`config.mk`:
```
export PLATFORM = asap7
export DESIGN_NAME = cache_refill_unit
export DESIGN_NICKNAME = d
export VERILOG_FILES = /design/src/rtl/cache_refill_unit.sv
export SDC_FILE = /design/constraint.sdc
export NUM_CORES = 1
export LEC_CHECK = 0
export ABC_AREA = 1
export BUFFER_PORTS_ARGS = -buffer_cell BUFx4_ASAP7_75t_R
export CAP_MARGIN = 10
export CORE_ASPECT_RATIO = 0.6
export CORE_MARGIN = 1.2
export CORE_UTILIZATION = 39
export CORNER = BC
export CTS_CLUSTER_SIZE = 30
export DETAILED_ROUTE_END_ITERATION = 10
export PLACE_DENSITY = 0.73
export SYNTH_ARGS = -nofsm -noshare
export SYNTH_HDL_FRONTEND = slang
export SYNTH_SLANG_ARGS = --single-unit
```
`constraint.sdc`:
```
# times in ps, capacitances in fF
create_clock -name clk_i -period 335 [get_ports clk_i]
set_clock_uncertainty 5 [all_clocks]
set_input_delay 67 -clock clk_i [delete_from_list [all_inputs] [get_ports clk_i]]
set_output_delay 67 -clock clk_i [all_outputs]
set_load 3 [all_outputs]
```
`src/rtl/cache_refill_unit.sv`:
```
// Line-refill engine: turns one cache line miss into a single AXI INCR read burst
// and returns the assembled line, its aligned address and an error flag.
module cache_refill_unit #(
  parameter int unsigned LINE_WIDTH     = 256,
  parameter int unsigned AXI_DATA_WIDTH = 64,
  parameter int unsigned ADDR_WIDTH     = 32,
  parameter int unsigned ID_WIDTH       = 4,
  parameter int unsigned AXI_ID         = 0
) (
  input  logic                      clk_i,
  input  logic                      rst_ni,
  input  logic                      req_valid_i,
  output logic                      req_ready_o,
  input  logic [ADDR_WIDTH-1:0]     req_addr_i,
  output logic                      ar_valid_o,
  input  logic                      ar_ready_i,
  output logic [ADDR_WIDTH-1:0]     ar_addr_o,
  output logic [7:0]                ar_len_o,
  output logic [2:0]                ar_size_o,
  output logic [1:0]                ar_burst_o,
  output logic [ID_WIDTH-1:0]       ar_id_o,
  input  logic                      r_valid_i,
  output logic                      r_ready_o,
  input  logic [AXI_DATA_WIDTH-1:0] r_data_i,
  input  logic [1:0]                r_resp_i,
  input  logic                      r_last_i,
  output logic                      resp_valid_o,
  input  logic                      resp_ready_i,
  output logic [LINE_WIDTH-1:0]     resp_line_o,
  output logic [ADDR_WIDTH-1:0]     resp_addr_o,
  output logic                      resp_err_o
);

  localparam int unsigned BEATS = LINE_WIDTH / AXI_DATA_WIDTH;
  localparam int unsigned OFF   = $clog2(LINE_WIDTH / 8);
  localparam int unsigned CNT_W = (BEATS > 1) ? $clog2(BEATS) : 1;
  localparam logic [CNT_W-1:0]      LAST_BEAT = CNT_W'(BEATS - 1);
  localparam logic [ADDR_WIDTH-1:0] OFF_MASK  = ADDR_WIDTH'((64'd1 << OFF) - 64'd1);

  if ((LINE_WIDTH % AXI_DATA_WIDTH) != 0 || BEATS < 1 || BEATS > 256 ||
      (BEATS & (BEATS - 1)) != 0) begin : g_param_check
    $error("cache_refill_unit: LINE_WIDTH/AXI_DATA_WIDTH must be a power of two in 1..256");
  end

  typedef enum logic [1:0] {IDLE, ADDR, DATA, RESP} state_t;

  state_t                  state_q;
  logic                    req_ready_q;
  logic                    ar_valid_q;
  logic                    r_ready_q;
  logic                    resp_valid_q;
  logic [ADDR_WIDTH-1:0]   addr_q;
  logic [LINE_WIDTH-1:0]   line_q;
  logic [CNT_W-1:0]        beat_cnt;
  logic                    err_q;

  always_ff @(posedge clk_i) begin
    if (!rst_ni) begin
      state_q      <= IDLE;
      req_ready_q  <= 1'b1;
      ar_valid_q   <= 1'b0;
      r_ready_q    <= 1'b0;
      resp_valid_q <= 1'b0;
      addr_q       <= '0;
      line_q       <= '0;
      beat_cnt     <= '0;
      err_q        <= 1'b0;
    end else begin
      case (state_q)
        IDLE: begin
          if (req_valid_i) begin
            addr_q      <= req_addr_i & ~OFF_MASK;
            beat_cnt    <= '0;
            err_q       <= 1'b0;
            req_ready_q <= 1'b0;
            ar_valid_q  <= 1'b1;
            state_q     <= ADDR;
          end
        end
        ADDR: begin
          if (ar_ready_i) begin
            ar_valid_q <= 1'b0;
            r_ready_q  <= 1'b1;
            state_q    <= DATA;
          end
        end
        DATA: begin
          if (r_valid_i) begin
            for (int unsigned b = 0; b < BEATS; b++) begin
              if (beat_cnt == CNT_W'(b)) begin
                line_q[b*AXI_DATA_WIDTH +: AXI_DATA_WIDTH] <= r_data_i;
              end
            end
            beat_cnt <= beat_cnt + CNT_W'(1);
            // A misplaced (or missing) r_last only flags the line; the beat count ends the burst.
            if (r_resp_i != 2'b00 || r_last_i != (beat_cnt == LAST_BEAT)) begin
              err_q <= 1'b1;
            end
            if (beat_cnt == LAST_BEAT) begin
              r_ready_q    <= 1'b0;
              resp_valid_q <= 1'b1;
              state_q      <= RESP;
            end
          end
        end
        RESP: begin
          if (resp_ready_i) begin
            resp_valid_q <= 1'b0;
            req_ready_q  <= 1'b1;
            state_q      <= IDLE;
          end
        end
        default: begin
          state_q <= IDLE;
        end
      endcase
    end
  end

  assign req_ready_o  = req_ready_q;
  assign ar_valid_o   = ar_valid_q;
  assign ar_addr_o    = addr_q;
  assign ar_len_o     = 8'(BEATS - 1);
  assign ar_size_o    = 3'($clog2(AXI_DATA_WIDTH / 8));
  assign ar_burst_o   = 2'b01;
  assign ar_id_o      = ID_WIDTH'(AXI_ID);
  assign r_ready_o    = r_ready_q;
  assign resp_valid_o = resp_valid_q;
  assign resp_line_o  = line_q;
  assign resp_addr_o  = addr_q;
  assign resp_err_o   = err_q;

endmodule
```
# After elaboration in Yosys (flattened, before gate mapping)
# Index checks and enable logic that the tools add are counted.
classes:
  eq_ne: 13
  add_sub_neg: 1
  mux: 26
  reduce_logical: 21
op_table:
  columns: ["operator", "count"]
  rows:
  - ["AND reduction 3 bit", 7]
  - ["2-to-1 mux 2 bit", 7]
  - ["2-to-1 mux 1 bit", 12]
  - ["inequality test 2 bit, second input constant", 6]
  - ["AND reduction 4 bit", 3]
  - ["nonzero test 2 bit", 6]
  - ["one-hot mux 1 bit (2 select lines)", 5]
  - ["== test 2 bit, second input constant", 4]
  - ["one-hot mux 2 bit (4 select lines)", 1]
  - ["AND reduction 5 bit", 1]
  - ["== test 2 x 1 -> 1 bit, second input constant", 2]
  - ["logical NOT 2 bit", 2]
  - ["one-hot mux 2 bit (2 select lines)", 1]
  - ["adder 2 x 1 -> 2 bit, second input constant", 1]
  - ["AND reduction 2 bit", 1]
  - ["logical OR 1 bit", 1]
  - ["inequality test 1 bit", 1]
totals:
  word_cells: 73
  reg_bits: 292
  in_bits: 105
  output_inout_bits: 342

# Depth between registers and ports, before layout
logic_depth:
  ltp_word: 6
  ltp_mapped: 9
  ltp_nobuf: 6

# Worst setup path after synthesis
# Ideal clock, no wire load.
synth_timing:
  path_type: "input to register"
  from: "input port rst_ni"
  to: "register line_q[100], in the netlist resp_line_o[100]"
  setup_slack_ps: 146.4
  cell_stages: 5
  t_arrival_ps: 168.8
  required_time_ps: 315.2
  setup_ps: 14.8
  n_path_buf: 3
  path_cell_list: "BUFx2 > BUFx2 > BUFx2 > OAI21x1 > AOI21x1"
synth_rtl:
  columns: ["item", "line_no", "source"]
  rows:
  - ["start: declaration", "11", "input logic rst_ni,"]
  - ["end signal: indexed assignment", "91", "line_q[b*AXI_DATA_WIDTH +: AXI_DATA_WIDTH] <= r_data_i;"]
  - ["end: declaration", "53", "logic [LINE_WIDTH-1:0] line_q;"]

# Worst setup path after layout
layout_timing:
  from: "register state_q[0]"
  to: "register line_q[40], in the netlist resp_line_o[40]"
layout_via:
  elab_chain_cells: 2
layout_rtl:
  columns: ["item", "line_no", "source"]
  rows:
  - ["start: declaration", "47", "state_t state_q;"]
  - ["start signal: assignment", "59", "state_q <= IDLE;"]
  - ["start signal: assignment", "77", "state_q <= ADDR;"]
  - ["start signal: assignment", "84", "state_q <= DATA;"]
  - ["== test 2 bit", "69", "case (state_q)"]
  - ["AND reduction 3 bit (no line)", null, null]
# No other way between the ends.
# A chain may end at the register's enable or synchronous reset.

==> impl_metrics.env <==
export IMPL_worst_pin_slew_ps=199
export IMPL_final_setup_tns_ps=0
export IMPL_drv_cap=0
export IMPL_gr_usage_m3=0.158
export IMPL_drt_pass1_iter_count=4
export IMPL_p_leak_nw=149
export IMPL_critical_path_endpoint_type="flop"
export IMPL_drc=0
export IMPL_clk_pin_slew_ps=18
export IMPL_layout_net_count=1885
export IMPL_synth_ff_latch_count=292
export IMPL_cp_startpoint="state_q[0]"
export IMPL_detail_route_vias_per_cell=6.66
export IMPL_timing_worst_setup_path_type="flop to flop"
export IMPL_yosys_area_share_xor_xnor=0.000843
export IMPL_antenna_diode_count=0
export IMPL_seqCellArea_um2=85.1
export IMPL_post_cts_hold_buffer_count=0
export IMPL_synth_sequential_area_ratio=0.447
export IMPL_vias=12900
export IMPL_cpPeakStageDelay_ps=79
export IMPL_finalSetupViolCount=0
export IMPL_reg2reg_to="resp_line_o[40]"
export IMPL_numCtsBuffers=15
export IMPL_p_int_w=0.00252
export IMPL_timing_final_crit_period_ps=266
export IMPL_die_area_um2=603
export IMPL_combPwrFrac=0.306
export IMPL_via_count_of_the_first_global_routing_pass=12000
export IMPL_post_route_ant_nets=0
export IMPL_period_utilization_post_route=0.793
export IMPL_signed_area_change_from_the_synthesized_netlist_to_the_final_layout_pct=22.6
export IMPL_cpMostUsedCell="NOR2x2_ASAP7_75t_R"
export IMPL_globalRoute_busiestLayer="M2"
export IMPL_cts_path_max_buffers=3
export IMPL_grt_pass1_wl_um=6800
export IMPL_max_freq_mhz=3770
export IMPL_postCtsSetupRepairBufs=0
export IMPL_timing_reg2reg_worst_path_depth=7
export IMPL_rsz_0062_raised_after_global_routing="no"
export IMPL_floorplan_rows=62
export IMPL_critPathCapture="resp_line_o[40]"
export IMPL_cp_num_buf_inv=2
export IMPL_p_sw_w=0.00115
export IMPL_chipWidth_um=30.9
export IMPL_worstPathCellList="INVx8 > NOR2x2 > NAND2x2 > NOR2x2 > BUFx3 > OAI21x1 > AOI21x1"
export IMPL_cts_htree_levels=1
export IMPL_ys_types=27
export IMPL_cts_resized_gates=0
export IMPL_num_io_pins=447
export IMPL_finalHoldViolations=0
export IMPL_synth_area_leaders="DFFHQNx1_ASAP7_75t_R 45%, AOI21x1_ASAP7_75t_R 12%, OAI21x1_ASAP7_75t_R 12%"
export IMPL_r2r_setup_slack_ps=69
export IMPL_cp_data_arrival_time_ps=312
export IMPL_grt_start_max_net_pins=62
export IMPL_finalMaxSlewViolations=0
export IMPL_timing_critical_path_fanout_max=26
export IMPL_detail_route_iter0_violations=251
export IMPL_cellPowerDensity_nw_per_um2=15700
export IMPL_worst_vdd_drop_uv=6290
export IMPL_share_clk_of_total_power=0.252
export IMPL_floorplan_core_area_um2=476
export IMPL_multi_input_combinational_cell_area_um2=72.9
export IMPL_place_gp_congestion=0.550
export IMPL_critical_path_reg2reg_startpoint="state_q[0]"
export IMPL_switching_share=0.314
export IMPL_floorplan_die_height_um=19.5
export IMPL_synthesis_yosys_warnings=1
export IMPL_share_seq_of_total_power=0.442
export IMPL_use_m4=0.0461
export IMPL_post_synth_top_area_fraction=0.447
export IMPL_m2_demand_to_capacity_share_in_global_routing=0.193
export IMPL_placement_io_buffers=414
export IMPL_overflow=0
export IMPL_worst_path_dominant_cell_family="simple AND/OR/NAND/NOR gates"
export IMPL_proportion_of_layout_cells_with_a_drive_suffix_above_1=0.313
export IMPL_post_synth_and_or_nand_nor_area_fraction=0.0490
export IMPL_dp_hpwl_um=3540
export IMPL_hold_ws_ps=15.7
export IMPL_fillers=2300
export IMPL_synth_adder_area_share=0
export IMPL_run_status="completed"
export IMPL_slew_headroom=0.377
export IMPL_cts_sink_count=292
export IMPL_synth_avg_cell_area_um2=0.134
export IMPL_pre_cts_ws_ps=71.1
export IMPL_combinational_family_with_the_most_area_after_synthesis="compound AO/OA/AOI/OAI gates"
export IMPL_grt_total_usage=0.0877
export IMPL_cts_tree="done"
export IMPL_cp_slowest_cell="DFFHQNx1_ASAP7_75t_R"
export IMPL_worstPathRequired_ps=382
export IMPL_starting_density_of_the_core=0.399
export IMPL_routedWlPerCell_um=2.31
export IMPL_synthesis_instances=1424
export IMPL_routed_wirelength_um=4500
export IMPL_synth_area_um2=190
export IMPL_start_kind="flop"
export IMPL_insertion_delay_ps=64
export IMPL_setup_slack_ps=69.5
export IMPL_critical_path_depth=7
export IMPL_root_buffer="BUFx8_ASAP7_75t_R"
export IMPL_min_delay_path_class="input pin to flop"
export IMPL_synth_largest_area_cell="DFFHQNx1_ASAP7_75t_R"
export IMPL_synth_compound_gate_area_share=0.333
[cell usage after synthesis (all sizes together)]
cell	number
NAND3	3
XOR2	1
TIEHI	1
AO22	1
AO21	2
INV	362
DFFHQN	292
BUF	152
AOI21	199
AND2	1
OAI21	198
NAND2	15
NOR2	74
TIELO	1
OR3	2
AOI211	64
NOR3	2
OA21	54
[worst min path at each step]
stage	startpoint	endpoint	slack, ps	cells past startpoint
4_1_cts	req_addr_i[31]	ar_addr_o[31]	14	2
3_5_place_dp	req_ready_o	req_ready_o	31	1
6_report	req_addr_i[15]	ar_addr_o[15]	16	2
3_3_place_gp	req_ready_o	req_ready_o	30	1
2_1_floorplan	req_ready_o	req_ready_o	29	1
5_1_grt	req_addr_i[28]	ar_addr_o[28]	12	2
[layout make-up]
class / instances / area share
clock inverter: 2 / 0.000625
clock buffer: 23 / 0.0244
tie: 27 / 0.00506
timing repair buffer: 466 / 0.204
tap: 156 / 0.0195
sequential: 292 / 0.365
inverter: 362 / 0.0685
multi-input combinational: 616 / 0.312
[flip-flops by register name, indices dropped and copies added (netlist names)]
| name | flops |
|---|---|
| resp_line_o | 256 |
| resp_err_o | 1 |
| beat_cnt | 2 |
| r_ready_o | 1 |
| req_ready_o | 1 |
| state_q | 2 |
| ar_valid_o | 1 |
| resp_valid_o | 1 |
| ar_addr_o | 27 |
[cells in the final DEF, fill, tap and decap left out]
| master | n |
|---|---|
| AND2x2_ASAP7_75t_R | 1 |
| AO21x1_ASAP7_75t_R | 2 |
| AO22x1_ASAP7_75t_R | 1 |
| AOI211x1_ASAP7_75t_R | 64 |
| AOI21x1_ASAP7_75t_R | 199 |
| BUFx12_ASAP7_75t_R | 4 |
| BUFx16f_ASAP7_75t_R | 12 |
| BUFx2_ASAP7_75t_R | 2 |
| BUFx3_ASAP7_75t_R | 38 |
| BUFx4_ASAP7_75t_R | 413 |
| BUFx4f_ASAP7_75t_R | 2 |
| BUFx6f_ASAP7_75t_R | 14 |
| BUFx8_ASAP7_75t_R | 4 |
| DFFHQNx1_ASAP7_75t_R | 292 |
| INVx1_ASAP7_75t_R | 359 |
| INVx2_ASAP7_75t_R | 2 |
| INVx3_ASAP7_75t_R | 2 |
| INVx8_ASAP7_75t_R | 1 |
| NAND2x1_ASAP7_75t_R | 12 |
| NAND2x2_ASAP7_75t_R | 3 |
| NAND3x1_ASAP7_75t_R | 3 |
| NOR2x1_ASAP7_75t_R | 68 |
| NOR2x2_ASAP7_75t_R | 6 |
| NOR3x1_ASAP7_75t_R | 2 |
| OA21x2_ASAP7_75t_R | 54 |
| OAI21x1_ASAP7_75t_R | 198 |
| OR3x1_ASAP7_75t_R | 2 |
| TIEHIx1_ASAP7_75t_R | 5 |
| TIELOx1_ASAP7_75t_R | 22 |
| XOR2x2_ASAP7_75t_R | 1 |
[routing by layer]
metal	part of all wire	up-vias	wire (um)
M3	0.43	777	1910
M1	-	5037	-
M4	0.11	339	495
M5	0.079	0	356
M7	0	-	0
M6	0	0	0
M2	0.39	6792	1730
[logic make-up after synthesis]
logic type,Yosys count
xor gates and xnor gates,1
DFF,292
other,2
AOI/OAI and AO/OA,518
and+or+nand+nor,97
buffers and inverters,514
[through the flow]
step | total power (W) | instance area (um2) | util | std cells
after floorplan | 0.00251 | 191 | - | 1449
after global placement | 0.00279 | 227 | 0.477 | 1919
after detailed placement | 0.00280 | 227 | 0.477 | 1919
after CTS | 0.00370 | 233 | 0.490 | 1944
after global routing | 0.00378 | 233 | 0.490 | 1944
final | 0.00367 | 233 | 0.490 | 1944
[power groups by stage]
| stage | logic, W | clock network [W] | registers [W] |
|---|---|---|---|
| global placement | 0.00112 | 0 | 0.00167 |
| finish | 0.00112 | 0.000926 | 0.00162 |
| floorplan | 0.000861 | 0 | 0.00164 |
| detailed placement | 0.00113 | 0 | 0.00167 |
| global route | 0.00117 | 0.000974 | 0.00163 |
| CTS | 0.00113 | 0.000937 | 0.00163 |
(Power assumes the default switching activity.)
